<file path="src/rtl/sw_reg_unit.sv">
// Per-switch register endpoint: buffers 32-bit request frames in a small FIFO,
// executes each as a register write/read and returns a response tagged with op_id.
module sw_reg_unit #(
  parameter int FIFO_DEPTH  = 4,
  parameter int FRAME_WIDTH = 32,
  parameter int W_WIDTH     = 8,
  parameter int NUM_REGS    = 16,
  localparam int PTR_W      = $clog2(FIFO_DEPTH),
  localparam int CNT_W      = PTR_W + 1
) (
  input  logic                   clk,
  input  logic                   rst,
  input  logic [FRAME_WIDTH-1:0] frame_in,
  input  logic                   fifo_wr_en,
  output logic                   fifo_full,
  output logic                   rsp_valid,
  input  logic                   rsp_ready,
  output logic [7:0]             rsp_op_id,
  output logic                   rsp_wr_rd,
  output logic [W_WIDTH-1:0]     rsp_data,
  output logic                   rsp_err,
  output logic [7:0]             ovf_cnt,
  output logic [1:0]             dbg_state_o,
  output logic [CNT_W-1:0]       dbg_count_o
);

  localparam int ENTRY_W = 22;
  localparam int RA_W    = (NUM_REGS > 1) ? $clog2(NUM_REGS) : 1;

  typedef enum logic [1:0] {
    S_IDLE = 2'd0,
    S_EXEC = 2'd1,
    S_RESP = 2'd2
  } state_e;

  state_e               state_q, state_d;
  logic [ENTRY_W-1:0]   mem_q [FIFO_DEPTH];
  logic [PTR_W-1:0]     wr_ptr_q, wr_ptr_d;
  logic [PTR_W-1:0]     rd_ptr_q, rd_ptr_d;
  logic [CNT_W-1:0]     count_q, count_d;
  logic [7:0]           ovf_q, ovf_d;
  logic [ENTRY_W-1:0]   op_q, op_d;
  logic [W_WIDTH-1:0]   regs_q [NUM_REGS];
  logic [W_WIDTH-1:0]   regs_d [NUM_REGS];

  logic                 rsp_valid_q, rsp_valid_d;
  logic [7:0]           rsp_op_id_q, rsp_op_id_d;
  logic                 rsp_wr_rd_q, rsp_wr_rd_d;
  logic [W_WIDTH-1:0]   rsp_data_q, rsp_data_d;
  logic                 rsp_err_q, rsp_err_d;

  logic                 full, empty, push, drop, pop;
  logic [4:0]           op_addr;
  logic                 op_wr;
  logic [W_WIDTH-1:0]   op_data;
  logic [7:0]           op_id;
  logic                 addr_ok;
  logic [RA_W-1:0]      reg_idx;
  logic                 unused_frame_hi;

  assign unused_frame_hi = ^frame_in[FRAME_WIDTH-1:ENTRY_W];

  assign full  = (count_q == CNT_W'(FIFO_DEPTH));
  assign empty = (count_q == '0);
  assign push  = fifo_wr_en && !full;
  // A push into a full FIFO is dropped even if a pop frees a slot this cycle.
  assign drop  = fifo_wr_en && full;

  assign op_addr = op_q[21:17];
  assign op_wr   = op_q[16];
  assign op_data = W_WIDTH'(op_q[15:8]);
  assign op_id   = op_q[7:0];
  assign addr_ok = (32'(op_addr) < NUM_REGS);
  assign reg_idx = op_addr[RA_W-1:0];

  always_comb begin
    wr_ptr_d = wr_ptr_q;
    rd_ptr_d = rd_ptr_q;
    count_d  = count_q;
    ovf_d    = ovf_q;
    if (push) wr_ptr_d = wr_ptr_q + PTR_W'(1);
    if (pop)  rd_ptr_d = rd_ptr_q + PTR_W'(1);
    if (push && !pop)      count_d = count_q + CNT_W'(1);
    else if (!push && pop) count_d = count_q - CNT_W'(1);
    if (drop && (ovf_q != 8'hFF)) ovf_d = ovf_q + 8'd1;
  end

  // Response handshake: rsp_valid rises with all rsp_* fields registered together;
  // while rsp_valid && !rsp_ready every field holds; a cycle with rsp_valid && rsp_ready
  // transfers the response and rsp_valid drops on the following edge.
  always_comb begin
    state_d     = state_q;
    op_d        = op_q;
    pop         = 1'b0;
    regs_d      = regs_q;
    rsp_valid_d = rsp_valid_q;
    rsp_op_id_d = rsp_op_id_q;
    rsp_wr_rd_d = rsp_wr_rd_q;
    rsp_data_d  = rsp_data_q;
    rsp_err_d   = rsp_err_q;
    case (state_q)
      S_IDLE: begin
        if (!empty) begin
          op_d    = mem_q[rd_ptr_q];
          pop     = 1'b1;
          state_d = S_EXEC;
        end
      end
      S_EXEC: begin
        rsp_op_id_d = op_id;
        rsp_wr_rd_d = op_wr;
        rsp_valid_d = 1'b1;
        state_d     = S_RESP;
        if (addr_ok) begin
          rsp_err_d = 1'b0;
          if (op_wr) begin
            regs_d[reg_idx] = op_data;
            rsp_data_d      = op_data;
          end else begin
            rsp_data_d = regs_q[reg_idx];
          end
        end else begin
          rsp_err_d  = 1'b1;
          rsp_data_d = '0;
        end
      end
      S_RESP: begin
        if (rsp_ready) begin
          rsp_valid_d = 1'b0;
          state_d     = S_IDLE;
        end
      end
      default: state_d = S_IDLE;
    endcase
  end

  always_ff @(posedge clk) begin
    if (rst) begin
      state_q     <= S_IDLE;
      op_q        <= '0;
      wr_ptr_q    <= '0;
      rd_ptr_q    <= '0;
      count_q     <= '0;
      ovf_q       <= '0;
      regs_q      <= '{default: '0};
      rsp_valid_q <= 1'b0;
      rsp_op_id_q <= '0;
      rsp_wr_rd_q <= 1'b0;
      rsp_data_q  <= '0;
      rsp_err_q   <= 1'b0;
    end else begin
      state_q     <= state_d;
      op_q        <= op_d;
      wr_ptr_q    <= wr_ptr_d;
      rd_ptr_q    <= rd_ptr_d;
      count_q     <= count_d;
      ovf_q       <= ovf_d;
      regs_q      <= regs_d;
      rsp_valid_q <= rsp_valid_d;
      rsp_op_id_q <= rsp_op_id_d;
      rsp_wr_rd_q <= rsp_wr_rd_d;
      rsp_data_q  <= rsp_data_d;
      rsp_err_q   <= rsp_err_d;
    end
  end

  // Storage needs no reset: occupancy is tracked entirely by count/pointers.
  always_ff @(posedge clk) begin
    if (push) mem_q[wr_ptr_q] <= frame_in[ENTRY_W-1:0];
  end

  assign fifo_full   = full;
  assign rsp_valid   = rsp_valid_q;
  assign rsp_op_id   = rsp_op_id_q;
  assign rsp_wr_rd   = rsp_wr_rd_q;
  assign rsp_data    = rsp_data_q;
  assign rsp_err     = rsp_err_q;
  assign ovf_cnt     = ovf_q;
  assign dbg_state_o = state_q;
  assign dbg_count_o = count_q;

endmodule

</file>
<file path="config.mk">
export PLATFORM = asap7
export DESIGN_NAME = sw_reg_unit
export DESIGN_NICKNAME = d
export VERILOG_FILES = /design/src/rtl/sw_reg_unit.sv
export SDC_FILE = /design/constraint.sdc
export NUM_CORES = 1
export LEC_CHECK = 0
export BUFFER_PORTS_ARGS = -buffer_cell BUFx2_ASAP7_75t_R
export CAP_MARGIN = 15
export CORE_ASPECT_RATIO = 0.9
export CORE_MARGIN = 2
export CORE_UTILIZATION = 25
export CORNER = WC
export DETAILED_ROUTE_END_ITERATION = 12
export MAX_ROUTING_LAYER = M5
export PLACE_DENSITY = 0.41
export SLEW_MARGIN = 15
export SYNTH_ARGS = -nofsm -noshare
export SYNTH_HDL_FRONTEND = slang
export SYNTH_SLANG_ARGS = --single-unit
</file>
<file path="constraint.sdc">
# times in ps, capacitances in fF
create_clock -name clk -period 400 [get_ports clk]
set_input_delay 80 -clock clk [delete_from_list [all_inputs] [get_ports clk]]
set_output_delay 80 -clock clk [all_outputs]
set_load 5 [all_outputs]
</file>
==> results of run 1 <==
path summary, 6_finish.rpt:
path	slack, ps	endpoint	from	depth (start not counted)
worst max-delay path	-17	rsp_data[1]	op_q[18]	6
worst min-delay path	17	mem_q[0][4]	frame_in[4]	3
worst max register to register	-17	rsp_data[1]	op_q[18]	6
worst min register to register	88	rsp_err	rsp_err	1
cell type report:
type / count / area share, %
Clock buffer: 28 / 3.430
Clock inverter: 3 / 0.2944
Inverter: 147 / 3.156
Multi-Input combinational cell: 907 / 42.88
Sequential cell: 274 / 37.54
Tap cell: 241 / 3.300
Timing Repair Buffer: 214 / 9.365
Timing Repair inverter: 1 / 0.02738
per-layer routing:
layer / up-vias / wire (microns) / global-route usage (%) / part of all wire [%]
M1: 5133 / - / - / -
M2: 7291 / 2181 / 13.55 / 46
M3: 425 / 2209 / 10.05 / 46
M4: 63 / 287 / 1.340 / 6.0
M5: 0 / 98 / 0.7812 / 2.1
M6: 0 / 0 / - / 0
M7: - / 0 / - / 0
cells in the mapped netlist, drive strengths merged (15+ instances only):
master,number
BUF,204
NOR2,96
AND3,15
OA211,185
OR3,102
INV,147
AND2,40
OA21,36
DFFHQN,274
NAND2,181
OAI21,63
AO21,131
logic make-up after synthesis:
family | after synthesis | share of synthesized area (%)
xor gates and xnor gates | 6 | 0.5001
DFF | 274 | 41.52
buffers and inverters | 351 | 11.95
and+or+nand+nor | 461 | 21.71
AOI/OAI and AO/OA | 435 | 24.32
report_power, final:
group          internal, mW  total [mW]  switching, mW
Clock                 0.303       0.545          0.241
Combinational         0.441       0.894          0.450
Sequential            0.863       0.947         0.0832
sequential cells by signal, summed over array words and instances, names as in the netlist:
name / count
dbg_state_o: 2
op_q: 22
wr_ptr_q: 2
dbg_count_o: 3
rsp_valid: 1
rsp_err: 1
ovf_cnt: 8
rsp_op_id: 8
mem_q: 88
rsp_wr_rd: 1
rsp_data: 8
rd_ptr_q: 2
regs_q: 128
worst register-to-register path: stages (launching register included):
cell and delay (ps):
DFFHQNx3 131, INVx5 37, BUFx6f 45, NAND2x1 16, AO33x2 61, OR5x1 74, OA21x2 40
metrics by stage:
step	cells	worst slack, ps	hold slack [ps]	setup TNS (ps)
global placement	1715	-20.71	88.96	-381.1
detailed placement	1715	-23.76	88.33	-403.8
global route	1815	-23.82	8.049	-453.3
CTS	1782	-15.82	6.903	-123.8
finish	1815	-17.00	17.13	-128.9
floorplan	1527	-5.622	83.10	-11.59
timing repair:
item	in CTS	in global routing
gates cloned	1	9
resized for setup	40	54
endpoints found under the hold margin	88	0
pin swaps	7	12
hold buffers	22	0
setup buffers	14	25
endpoints found under the setup margin	101	179
==> results_dict.tcl, run 1 <==
set metrics [dict create \
    share_of_layout_cells_above_drive_strength_1_pct 35.83 \
    grt_overflow 0 \
    cts_num_sinks 274 \
    placed_cell_area_sq_um 196.1 \
    peakVddDrop_mv 3.663 \
    netlist_area_sq_um 192.4 \
    hold_crit_path_type "in2reg" \
    critical_path_class "reg2reg" \
    final_period_minus_worst_setup_slack_ps 417.0 \
    synthToLayoutAreaGrowth_pct 10.68 \
    min_period_over_period_pct 104.3 \
    async_s_r_ff_share_synth_pct 0 \
    timing.final.ws_setup_ps -17.00 \
    globalplace.congestion 0.5850 \
    die-height_microns 30.32 \
    cts-buffers-inserted 19 \
    wl_per_cell_microns 2.631 \
    cts_tree "done" \
    port-buffer-count 58 \
    count_of_nets_left_with_antenna_violations_after_detail_routing 0 \
    count_of_standard_cell_rows 96 \
    critical_path.slowest_cell "DFFHQNx3" \
    synthCells 1527 \
    io_pins 69 \
    number_of_endpoints_failing_setup_at_the_final_stage 22 \
    post-route-cell-area_sq_um 213.0 \
    detailed_place_hpwl_microns 3235 \
    detail_route.wirelength_microns 4776 \
    yosys.area.top_type_share_pct 41.52 \
    leakage_nw 2896 \
    insertedDiodeCount 0 \
    finish.net_count 1600 \
    synth-seq-area-share_pct 41.52 \
    outcome "finished with violations" \
    commonest_cells_after_routing_fill_and_taps_aside "DFFHQNx1, OA211x2, NAND2x1" \
    crit_arrival_ps 532 \
    hold_viol_final 0 \
    postSynthAreaPerCell_sq_um 0.1260 \
    htree_levels 1 \
    max_slew.worst_pin.slew_ps 222.7 \
    area_of_the_multi_input_gates_sq_um 91.33 \
    final_skew_ps 12.52 \
    final_common_cell "DFFHQNx1" \
    syn_nets 1563 \
    globalRouteTotalUtil_pct 6.881 \
    yosysUniqueCellTypes 30 \
    cts.clk_slew.worst_paths_ps 24 \
    max_stage_delay_ps 131 \
    path_delay_family "flip-flops" \
    fillers 3375 \
    floorplan.initialDensity_pct 25.46 \
    post_synth_main_area_contributors "DFFHQNx1, OA211x2, NAND2x1, BUFx2, AO21x1" \
    design_power_total_mw 2.385 \
    failed_checks "setup timing" \
    maximum_capacitance_violations 0 \
    critical_path.cell_chain "INVx5, BUFx6f, NAND2x1, AO33x2, OR5x1, OA21x2" \
    core_area_sq_um 755.8 \
    clk-insertion-delay-late_ps 129 \
    grt_pass1_wl_microns 6779 \
    achievable-frequency_mhz 2398 \
    path_buf_inv 2 \
    die_width_microns 33.24 \
    crit_path_max_fanout 7 \
    floorplan.die_area_sq_um 1008 \
    utilization_pct 28.18 \
    endpoint_kind "register" \
    number_of_synthesized_register_bits 274 \
    synth_largest_area_cell "DFFHQNx1" \
    area.sequential_sq_um 79.96 \
    grt_max_degree 43 \
    ys_warn_count 1 \
    synth_ff_type "DFFHQNx1" \
    drtPass1Iterations 4 \
    clk_root_buffer_cell "BUFx8" \
    cp-start-kind "register" \
    max-clock-path-buffers 3 \
    detail_route.vias_per_cell 7.114 \
    unrepaired_setup_endpoints_after_global_routing "yes" \
    worst-endpoint-required_ps 515 \
    slew_headroom_pct 30.41 \
    grt_pass1_vias 11300 \
    detailroute.via_count 12910 \
    slew_violations 0 \
    drtIter0Drc 355 \
    pwr_density_cell_nw_per_um2 11200 \
    drc_errors 0 \
]
Note: power is estimated with default switching activity, not from simulation.
==> run 2, diff against run 1 <==
--- a/config.mk
+++ b/config.mk
@@ -8,7 +8,6 @@
 export BUFFER_PORTS_ARGS = -buffer_cell BUFx2_ASAP7_75t_R
 export CAP_MARGIN = 15
 export CORE_ASPECT_RATIO = 0.9
-export CORE_MARGIN = 2
 export CORE_UTILIZATION = 25
 export CORNER = WC
 export DETAILED_ROUTE_END_ITERATION = 12
==> results_dict.tcl, run 2 (same netlist as run 1, synthesis figures left out) <==
set metrics [dict create \
    drc_errors 0 \
    crit_path_max_fanout 14 \
    leakage_nw 2810 \
    fillers 3444 \
    reg_top3 "regs_q (128), mem_q (88), op_q (22)" \
    core_area_sq_um 765.1 \
    port-buffer-count 58 \
    wl_per_cell_microns 2.590 \
    timing.reg2reg.worst_path_depth 7 \
    hold_path.startpoint "frame_in[3]" \
    cts-buffers-inserted 18 \
    flip_flop_count_of_the_largest_register_after_layout 128 \
    hold_viol_final 0 \
    slew_violations 0 \
    timing.final.ws_setup_ps -6.226 \
    cts.clk_slew.worst_paths_ps 24 \
    maximum_capacitance_violations 0 \
    grt_pass1_vias 11320 \
    cp-start-kind "register" \
    design_power_total_mw 2.326 \
    crit_arrival_ps 511 \
    insertedDiodeCount 0 \
    timing.rr.end "rsp_data[5]" \
    max_slew.worst_pin.slew_ps 140.7 \
    finish.net_count 1573 \
    globalRoutem3Util_pct 11.74 \
    rrSetupSlack_ps -6 \
    placed_cell_area_sq_um 195.6 \
    whs_endpoint "mem_q[1][3]" \
    floorplan.initialDensity_pct 25.15 \
    max_stage_delay_ps 128 \
    post-route-cell-area_sq_um 209.8 \
    setup_tns_ps -33.85 \
    final_skew_ps 11.61 \
    outcome "finished with violations" \
    clk_root_buffer_cell "BUFx8" \
    achievable-frequency_mhz 2462 \
    detailed_place_hpwl_microns 3144 \
    grt_pass1_wl_microns 6682 \
    utilization_pct 27.42 \
    grt_max_degree 58 \
    layer_with_the_highest_usage "M2" \
    globalRouteTotalUtil_pct 7.877 \
    share_of_layout_cells_above_drive_strength_1_pct 34.89 \
    pwr_density_cell_nw_per_um2 11090 \
    detail_route.vias_per_cell 7.129 \
    number_of_endpoints_failing_setup_at_the_final_stage 19 \
    crit_top_cell "OA21x2" \
    grt_overflow 0 \
    die_width_microns 31.24 \
    detail_route.wirelength_microns 4631 \
    largest_register "regs_q" \
    dp_slack_ps -25.10 \
    unrepaired_setup_endpoints_after_global_routing "yes" \
    detailroute.via_count 12750 \
    io_pins 69 \
    critical_path_class "reg2reg" \
    holdPathStages 3 \
    cts_num_sinks 274 \
    worst-endpoint-required_ps 505 \
    peakVddDrop_mv 3.023 \
    dpl.cell_count 1707 \
    count_of_nets_left_with_antenna_violations_after_detail_routing 0 \
    final_common_cell "DFFHQNx1" \
    grt_util_m2_pct 15.65 \
    min_period_over_period_pct 101.6 \
    commonest_cells_after_routing_fill_and_taps_aside "DFFHQNx1, OA211x2, NAND2x1" \
    rr_startpoint "op_q[18]" \
    drtPass1Iterations 4 \
    synthToLayoutAreaGrowth_pct 9.024 \
    max-clock-path-buffers 3 \
    hold_crit_path_type "in2reg" \
    holdWs_ps 16.28 \
    endpoint_kind "register" \
    slew_headroom_pct 56.02 \
    clk-insertion-delay-late_ps 127 \
    critical_path.cell_chain "BUFx12f, BUFx6f, NAND2x1, OA211x2, OA21x2, AO21x1, OA21x2" \
    cts_tree "done" \
    drtIter0Drc 266 \
    final_period_minus_worst_setup_slack_ps 406.2 \
    final_cell_count_no_fill 1788 \
    critical_path.slowest_cell "DFFHQNx3" \
    die-height_microns 28.32 \
    count_of_standard_cell_rows 97 \
    m4_usage_pct 1.272 \
    htree_levels 1 \
    globalplace.congestion 0.5827 \
    failed_checks "setup timing" \
    floorplan.die_area_sq_um 884.8 \
]
## run 2: changes by cell type in the layout (fill, tap and decap cells not counted), moves of 4 or more
cell    delta
BUFx6f     -4
BUFx3      -5
BUFx2     -10
BUFx5      -5
## run 2: how the worst max path moves through the flow
stage / start / endpoint / slack [ps] / cells past startpoint
after floorplan: op_q[16] / regs_q[61] / -6 / 9
after global placement: dbg_state_o[0] / regs_q[5] / -26 / 6
after detailed placement: dbg_state_o[0] / regs_q[0] / -25 / 6
after CTS: dbg_state_o[1] / dbg_state_o[1] / -11 / 3
after global routing: dbg_count_o[0] / fifo_full / -18 / 3
final: op_q[18] / rsp_data[5] / -6 / 7
## run 2: per-layer routing
metal | wire, microns | share of wire, % | vias up
M1 | - | - | 5079
M2 | 2195 | 47 | 7211
M3 | 2140 | 46 | 395
M4 | 210 | 4.5 | 62
M5 | 85 | 1.8 | 0
M6 | 0 | 0 | 0
M7 | 0 | 0 | -
## run 2: timing repair
item,in CTS,in global routing
hold endpoints to repair,88,0
resized for setup,30,54
gates cloned,0,7
hold buffers,22,0
pin swaps,3,15
setup buffers,11,17
setup endpoints to repair,33,158
## run 2: critical path: cells and delay by family, from the launching register on
kind	cells	cell delay (ps)
AO/OA/AOI/OAI	4	151
flip-flops	1	128
AND/OR/NAND/NOR	1	18
buffers and inverters	2	81
## run 2: layout make-up
cell class	instances	area [sq um]	area share, %
clock buffers	28	6.984	3.329
flip-flops and latches	274	79.96	38.11
well taps	243	7.086	3.378
multi-input cells	906	91.21	43.48
inverters	147	6.707	3.197
repair buffers	190	17.85	8.506
## run 2: power by group
part	total, mW	switching (mW)	internal (mW)
sequential	0.946	0.0825	0.863
combinational	0.868	0.442	0.424
clock	0.512	0.229	0.283
total	2.33	0.753	1.57
